--- config.mk ---
export PLATFORM = asap7
export DESIGN_NAME = iir_capture
export DESIGN_NICKNAME = d
export VERILOG_FILES = /design/src/rtl/iir_capture.sv
export SDC_FILE = /design/constraint.sdc
export NUM_CORES = 2
export LEC_CHECK = 0
export BUFFER_PORTS_ARGS = -buffer_cell BUFx2_ASAP7_75t_R
export CORE_AREA = 2 2 52.8 53
export CORNER = BC
export CTS_BUF_LIST = BUFx8_ASAP7_75t_R
export DETAILED_ROUTE_END_ITERATION = 7
export DIE_AREA = 0 0 54.8 55
export PLACE_DENSITY = 0.86
export SLEW_MARGIN = 20
export SYNTH_ARGS = -nofsm -noshare
export SYNTH_HDL_FRONTEND = slang
export SYNTH_SLANG_ARGS = --single-unit
export TNS_END_PERCENT = 50
--- constraint.sdc ---
# times in ps, capacitances in fF
create_clock -name CLK -period 240 [get_ports CLK]
set_input_delay 12 -clock CLK [delete_from_list [all_inputs] [get_ports CLK]]
set_output_delay 12 -clock CLK [all_outputs]
set_load 0.5 [all_outputs]
--- src/rtl/iir_capture.sv ---
// rtl/iir_capture.sv - impulse-response capture engine: flush, impulse, capture, drain
module iir_capture #(
  parameter int DEPTH = 128,
  parameter int FLUSH = 16
) (
  input  logic        CLK,
  input  logic        RST,
  input  logic        START,
  input  logic [15:0] IMP_AMP,
  output logic [15:0] STIM,
  input  logic [15:0] RESP,
  output logic [15:0] DOUT,
  output logic        DVALID,
  input  logic        DREADY,
  output logic        DLAST,
  output logic        BUSY,
  output logic        DONE,
  output logic        SAT
);

  localparam int AW = $clog2(DEPTH);
  localparam logic [AW-1:0] DEPTH_LAST = AW'(DEPTH - 1);
  localparam logic [7:0]    FLUSH_LAST = 8'(FLUSH - 1);

  typedef enum logic [2:0] {
    S_IDLE,
    S_FLUSH,
    S_IMPULSE,
    S_CAPTURE,
    S_DRAIN
  } state_t;

  state_t        state_q;
  logic [15:0]   amp_q;
  logic [7:0]    cnt_q;
  logic [AW-1:0] wr_idx_q;
  logic [AW-1:0] rd_idx_q;
  logic [15:0]   stim_q;
  logic [15:0]   dout_q;
  logic          dvalid_q;
  logic          dlast_q;
  logic          done_q;
  logic          sat_q;

  logic [15:0]   mem [DEPTH];
  logic          wr_en;
  logic          resp_extreme;

  // The impulse cycle itself is capture slot 0, so writing spans IMPULSE and CAPTURE.
  assign wr_en        = (state_q == S_IMPULSE) || (state_q == S_CAPTURE);
  assign resp_extreme = (RESP == 16'h7FFF) || (RESP == 16'h8000);

  // Sample buffer; contents are never reset, DVALID gating keeps stale data hidden.
  always_ff @(posedge CLK) begin
    if (wr_en) begin
      mem[wr_idx_q] <= RESP;
    end
  end

  // Run sequencer with registered stimulus, readout and status outputs.
  always_ff @(posedge CLK or negedge RST) begin
    if (!RST) begin
      state_q  <= S_IDLE;
      amp_q    <= 16'h0000;
      cnt_q    <= 8'd0;
      wr_idx_q <= '0;
      rd_idx_q <= '0;
      stim_q   <= 16'h0000;
      dout_q   <= 16'h0000;
      dvalid_q <= 1'b0;
      dlast_q  <= 1'b0;
      done_q   <= 1'b0;
      sat_q    <= 1'b0;
    end else begin
      done_q <= 1'b0;
      case (state_q)
        S_IDLE: begin
          if (START) begin
            amp_q    <= IMP_AMP;
            sat_q    <= 1'b0;
            cnt_q    <= 8'd0;
            wr_idx_q <= '0;
            state_q  <= S_FLUSH;
          end
        end
        S_FLUSH: begin
          if (cnt_q == FLUSH_LAST) begin
            stim_q  <= amp_q;
            state_q <= S_IMPULSE;
          end else begin
            cnt_q <= cnt_q + 8'd1;
          end
        end
        S_IMPULSE: begin
          stim_q   <= 16'h0000;
          wr_idx_q <= wr_idx_q + AW'(1);
          state_q  <= S_CAPTURE;
        end
        S_CAPTURE: begin
          if (wr_idx_q == DEPTH_LAST) begin
            rd_idx_q <= '0;
            state_q  <= S_DRAIN;
          end else begin
            wr_idx_q <= wr_idx_q + AW'(1);
          end
        end
        S_DRAIN: begin
          // Output register is reloaded when empty or when its beat is taken,
          // which gives back-to-back beats and a frozen beat while stalled.
          if (!dvalid_q || DREADY) begin
            if (dvalid_q && dlast_q) begin
              dvalid_q <= 1'b0;
              dlast_q  <= 1'b0;
              done_q   <= 1'b1;
              state_q  <= S_IDLE;
            end else begin
              dout_q   <= mem[rd_idx_q];
              dlast_q  <= (rd_idx_q == DEPTH_LAST);
              dvalid_q <= 1'b1;
              rd_idx_q <= rd_idx_q + AW'(1);
            end
          end
        end
        default: state_q <= S_IDLE;
      endcase
      if (wr_en && resp_extreme) begin
        sat_q <= 1'b1;
      end
    end
  end

  assign STIM   = stim_q;
  assign DOUT   = dout_q;
  assign DVALID = dvalid_q;
  assign DLAST  = dlast_q;
  assign DONE   = done_q;
  assign SAT    = sat_q;
  assign BUSY   = (state_q != S_IDLE);

endmodule

==> Yosys cells after proc, flatten, opt, wreduce, memory -nomap -nowiden <==
Memories as Yosys holds them, arrays and structs flattened. A register that Yosys moved wholly into a read port is not among the register bits.
Index checks and enable logic that the tools add are counted.
{ "totals": {"latch_bits": 0, "mem_bits_ro": 0, "ff_bits": 61, "output_inout_bits": 37, "mem_count": 1, "elab_cells": 84, "ram_bits": 2048} }
{ "mem_list": {"columns": ["memory", "depth", "word_bits", "rd", "rd_ports_with_merged_regs", "wr", "line", "source"], "rows": [
  ["mem", 128, 16, 1, 1, 1, "45", "logic [15:0] mem [DEPTH];"]
]} }
{ "classes": {"bitwise": 1, "shifts": 0, "div_mod_pow": 0, "n_addsub": 3, "n_eq_ne": 17, "n_mux": 28, "mul": 0, "reduce_logical": 24, "magnitude_cmp": 0} }
{ "op_table": {"columns": ["cell", "n"], "rows": [
  ["$mux W7", 5],
  ["$pmux W16 S2", 1],
  ["$pmux W7 S3", 1],
  ["$eq A16 B15 Y1 const B", 1],
  ["$eq A16 B16 Y1 const B", 1],
  ["$mux W16", 1],
  ["$mux W8", 2],
  ["$pmux W8 S2", 1],
  ["$mux W3", 5],
  ["$pmux W3 S5", 1],
  ["$add A7 B1 Y7 const B", 2],
  ["$eq A7 B7 Y1 const B", 2],
  ["$ne A2 B2 Y1 const B", 7],
  ["$pmux W7 S2", 1],
  ["$mux W1", 10],
  ["$reduce_bool A2 Y1", 5],
  ["$reduce_and A3 Y1", 3],
  ["$add A8 B1 Y8 const B", 1],
  ["$eq A8 B4 Y1 const B", 1],
  ["$reduce_and A2 Y1", 4],
  ["$eq A3 B2 Y1 const B", 2],
  ["$reduce_bool A3 Y1", 2],
  ["$reduce_and A5 Y1", 1],
  ["$reduce_and A4 Y1", 1],
  ["other kinds (8)", 12]
]} }

==> Depth between registers and ports, before layout <==
{ "logic_depth": {"depth_word": 5, "mapped_depth": 11, "mapped_depth_nobuf": 7} }

==> Least setup slack after synthesis <==
No wires, ideal clock.
{ "synth_path": {"kind": "register to register", "from": "register wr_idx_q[6] (netlist name)", "to": "register stim_q[10] (netlist: STIM[10])", "t_required_ps": 224.7, "period_less_slack_ps": 269.5, "setup_time_ps": 15.3, "path_stages_with_launch": 10, "setup_slack_ps": -29.5, "arrival_time_ps": 254.2, "cell_sequence": "DFFASRHQNx1 -> OR4x1 -> BUFx6f -> OR4x1 -> AND2x2 -> OR4x1 -> AO21x2 -> BUFx6f -> OR3x1 -> OAI21x1"} }
{ "synth_lines": {"columns": ["element", "line", "source"], "rows": [
  ["end signal, assigned", "88", "stim_q <= amp_q;"],
  ["end, declared", "38", "logic [15:0] stim_q;"]
]} }

==> flow_results.xml <==
<?xml version="1.0" encoding="UTF-8"?>
<metrics>
  <group name="die">
    <metric name="die_area" unit="um2">3010</metric>
    <metric name="coreArea" unit="um2">2570</metric>
    <metric name="std_cell_rows" unit="">188</metric>
    <metric name="floorplan.io_pins" unit="">73</metric>
    <metric name="initial_utilization" unit="">0.549</metric>
    <metric name="floorplan.die.height" unit="um">55</metric>
    <metric name="die_width" unit="um">54.8</metric>
  </group>
  <group name="drt">
    <metric name="m4WireLength" unit="mm">6.66</metric>
    <metric name="drt_drc_violations_left" unit="">0</metric>
    <metric name="wl" unit="mm">37.5</metric>
    <metric name="dr_total_vias" unit="">104000</metric>
    <metric name="detailedRoute.firstIterationViolations" unit="">3360</metric>
    <metric name="route.detailed.wl_per_inst" unit="um">3.01</metric>
    <metric name="m3_length" unit="mm">18.1</metric>
    <metric name="detailed_route_vias_per_instance" unit="">8.39</metric>
    <metric name="drtAntennaViolNets" unit="">0</metric>
    <metric name="post_route_m2_wirelength" unit="mm">10.7</metric>
    <metric name="dr.pass1.iters" unit="">5</metric>
  </group>
  <group name="power_and_ir_drop">
    <metric name="worst_ir_drop_vdd" unit="uV">7230</metric>
    <metric name="totalPowerFinal" unit="mW">25.3</metric>
    <metric name="power.share.sequential" unit="">0.531</metric>
    <metric name="power.density_cell_area" unit="nW/um2">16100</metric>
    <metric name="power_share_of_the_combinational_group" unit="">0.043</metric>
    <metric name="clockPowerShare" unit="">0.426</metric>
    <metric name="power_leakage" unit="nW">1140</metric>
    <metric name="sw_frac_of_total" unit="">0.226</metric>
    <metric name="netSwitchingPower" unit="mW">5.73</metric>
    <metric name="power_internal" unit="mW">19.6</metric>
  </group>
  <group name="synth">
    <metric name="synth_compound_area_frac" unit="">0.227</metric>
    <metric name="post_synth_inst_count" unit="">11200</metric>
    <metric name="post_synth_and_or_nand_nor_area_fraction" unit="">0.252</metric>
    <metric name="dominantRegCellSynth" unit="">DFFHQNx1_ASAP7_75t_R</metric>
    <metric name="post_synth_xor_area_fraction" unit="">0.000454</metric>
    <metric name="synthesis.area" unit="um2">1410</metric>
    <metric name="ys_top_cells_by_count" unit="">AO21x1_ASAP7_75t_R (2153), NOR2x1_ASAP7_75t_R (2134), DFFHQNx1_ASAP7_75t_R (2048)</metric>
    <metric name="synth.largest_area_cell" unit="">DFFHQNx1_ASAP7_75t_R</metric>
    <metric name="synth_most_common_cell" unit="">AO21x1_ASAP7_75t_R</metric>
    <metric name="synth.yosys.warnings" unit="">1</metric>
    <metric name="yosysUniqueCellTypes" unit="">43</metric>
    <metric name="ys_seq_area_frac" unit="">0.443</metric>
    <metric name="async_flop_share" unit="">0.0362</metric>
    <metric name="synth_comb_area_leader" unit="">simple AND/OR/NAND/NOR gates</metric>
    <metric name="yosys_register_bits" unit="">2125</metric>
    <metric name="yosys.area_share.adder" unit="">0</metric>
    <metric name="synth.top_cells.by_area" unit="">DFFHQNx1_ASAP7_75t_R (42%), AO21x1_ASAP7_75t_R (13%), NOR2x1_ASAP7_75t_R (13%)</metric>
    <metric name="post-synth-top-area-fraction" unit="">0.423</metric>
    <metric name="post_synth.cell_area_avg" unit="um2">0.126</metric>
  </group>
  <group name="place">
    <metric name="post-dp-hpwl" unit="mm">24.0</metric>
    <metric name="port_buffers" unit="">72</metric>
    <metric name="dp_worst_setup_slack" unit="ps">-59.0</metric>
    <metric name="final_replace_weighted_congestion" unit="">0.630</metric>
    <metric name="placed_cell_area" unit="um2">1450</metric>
  </group>
  <group name="global_routing">
    <metric name="pin_count_of_the_biggest_net_entering_global_routing" unit="">57</metric>
    <metric name="grt.overflow.total" unit="">0</metric>
    <metric name="groute.usage.overall" unit="">0.139</metric>
    <metric name="first_global_vias" unit="">92200</metric>
    <metric name="grt_first_pass_wirelength" unit="mm">53.3</metric>
  </group>
  <group name="sta">
    <metric name="rsz0062_at_grt" unit="">yes</metric>
    <metric name="finalCritPeriodShare" unit="">1.35</metric>
    <metric name="post-route-worst-setup-slack" unit="ps">-83.5</metric>
    <metric name="finalHoldWorstSlack" unit="ps">3.47</metric>
    <metric name="worst_slew_margin_rel" unit="">0.276</metric>
    <metric name="timing_max_transition_violations_final" unit="">0</metric>
    <metric name="max_freq" unit="MHz">3090</metric>
    <metric name="setup_violations" unit="">591</metric>
    <metric name="skew" unit="ps">8.94</metric>
    <metric name="final_hold_viol_count" unit="">0</metric>
    <metric name="timing_worst_slew_pin_value" unit="ps">232</metric>
    <metric name="post-route-min-period" unit="ps">323</metric>
  </group>
  <group name="clock_network">
    <metric name="cts-root-buf" unit="">BUFx8_ASAP7_75t_R</metric>
    <metric name="clock_path_buffers" unit="">4</metric>
    <metric name="clk_latency" unit="ps">103</metric>
    <metric name="ctsHtreeMaxLevel" unit="">4</metric>
    <metric name="clock-sinks" unit="">2125</metric>
    <metric name="tritoncts_clock_tree" unit="">done</metric>
    <metric name="cts_made_buffers" unit="">233</metric>
    <metric name="path_clk_slew" unit="ps">12</metric>
  </group>
  <group name="setup_path">
    <metric name="cpPeakStageDelay" unit="ps">52</metric>
    <metric name="timing.critical_path.arrival" unit="ps">411</metric>
    <metric name="critical_path.max_fanout" unit="">43</metric>
    <metric name="cp_slowest_cell" unit="">DFFASRHQNx1_ASAP7_75t_R</metric>
    <metric name="setup.worst_path.class" unit="">reg -&gt; reg</metric>
    <metric name="critPathCaptureType" unit="">flop</metric>
    <metric name="timing.critical_path.required" unit="ps">327</metric>
    <metric name="worstPathCellList" unit="">BUFx3 &gt; BUFx6f &gt; NAND2x1 &gt; OA211x2 &gt; OR5x1 &gt; AO21x2 &gt; AND4x1 &gt; OA222x2</metric>
    <metric name="timing.critical_path.from_type" unit="">flop</metric>
  </group>
  <group name="cells_and_area">
    <metric name="final_design_area_no_fill" unit="um2">1570</metric>
    <metric name="final_nets" unit="">11700</metric>
    <metric name="antenna_cells" unit="">0</metric>
    <metric name="fraction_of_final_layout_cells_sized_beyond_drive_strength_1" unit="">0.238</metric>
    <metric name="layout_stage_area_growth_over_the_synthesis_result" unit="%">11.0</metric>
  </group>
  <group name="outcome">
    <metric name="status" unit="">finished, violations left</metric>
    <metric name="failing_checks" unit="">setup timing</metric>
  </group>
  <group name="min_path">
    <metric name="min-delay-path-class" unit="">in -&gt; reg</metric>
  </group>
  <group name="run">
    <metric name="cap_viol_max_count" unit="">0</metric>
  </group>
</metrics>
[per-layer routing]
layer | share of wire | GRT usage
M5 | 0.051 | 0.0453
M3 | 0.48 | 0.287
M7 | 0.0023 | 0.00254
M2 | 0.28 | 0.299
M4 | 0.18 | 0.0448
M6 | 0.0016 | 0.00111
[flip-flops by register name (all words and copies together) (netlist names), 3 cells and up]
name      count
amp_q        16
mem        2048
cnt_q         8
STIM         16
rd_idx_q      7
wr_idx_q      7
state_q       3
DOUT         16
[repair_timing]
item | in CTS | in global routing
hold endpoints to repair | 1868 | 0
endpoints found under the setup margin | 93 | 749
setup buffers | 25 | 52
hold buffers | 230 | 0
gates resized for setup | 144 | 329
pin swaps | 23 | 81
gates cloned | 11 | 55
[power groups by stage]
stage	clock, mW	sequential (mW)	combinational, mW
2_1_floorplan	0	13.8	0.841
3_3_place_gp	0	13.8	0.960
3_5_place_dp	0	13.8	0.976
4_1_cts	10.7	13.5	1.06
5_1_grt	11.1	13.5	1.13
6_report	10.8	13.5	1.09
[through the flow]
step                      instances  TNS [ps]   util
after global placement        11700      -962  0.565
final                         12400     -3834  0.610
after global routing          12400     -4046  0.610
after floorplan               11300     -2502      -
after CTS                     12300      -797  0.599
after detailed placement      11700     -1100  0.565
[final timing paths]
path                                               from                     to  slack, ps  depth (start not counted)
worst max-delay path            rd_idx_q[0]$_DFFE_PN0P_    DOUT[6]$_DFFE_PN0P_        -83                          8
worst min-delay path                            RESP[4]  mem[111][4]$_DFFE_PP_          3                          6
worst max register to register  rd_idx_q[0]$_DFFE_PN0P_    DOUT[6]$_DFFE_PN0P_        -83                          8
worst min register to register      STIM[0]$_DFFE_PN0P_    STIM[0]$_DFFE_PN0P_         39                          1
max in group asynchronous                           RST    DOUT[8]$_DFFE_PN0P_        177                          9
min in group asynchronous                           RST        SAT$_DFFE_PN0P_         15                          9
[worst max-delay path, delay by kind of cell (launching register included)]
kind / cells / cell delay [ps]
compound gates: 3 / 73
buf+inv: 2 / 46
flops: 1 / 52
simple gates: 3 / 82
[layout make-up]
class / count / area [um2]
Timing Repair Buffer: 1234 / 142
Sequential cell: 2125 / 626
Clock buffer: 304 / 53.2
Tap cell: 566 / 16.5
Inverter: 755 / 33.5
Multi-Input combinational cell: 7269 / 687
Tie cell: 77 / 3.37
Timing Repair inverter: 2 / 0.437
Clock inverter: 111 / 6.72
Fill cell: 10700 / 1000
[cells in the final DEF, fill, tap and decap left out, types with 293 or more instances in the layout]
cell,Yosys,layout
DFFHQNx1_ASAP7_75t_R,2048,2048
BUFx6f_ASAP7_75t_R,5,370
NAND2x1_ASAP7_75t_R,1344,1316
BUFx8_ASAP7_75t_R,0,304
NOR2x1_ASAP7_75t_R,2134,2026
BUFx3_ASAP7_75t_R,23,439
OA211x2_ASAP7_75t_R,702,702
AO21x1_ASAP7_75t_R,2153,2140
INVx1_ASAP7_75t_R,754,819
BUFx2_ASAP7_75t_R,1017,293
[kinds of logic after synthesis]
kind of cell | count (synthesis)
other cells | 1
xor+xnor | 4
flops | 2125
buf+inv | 1802
simple gates | 4026
compound gates | 3236
No activity file was read; power rests on OpenSTA's default activity.
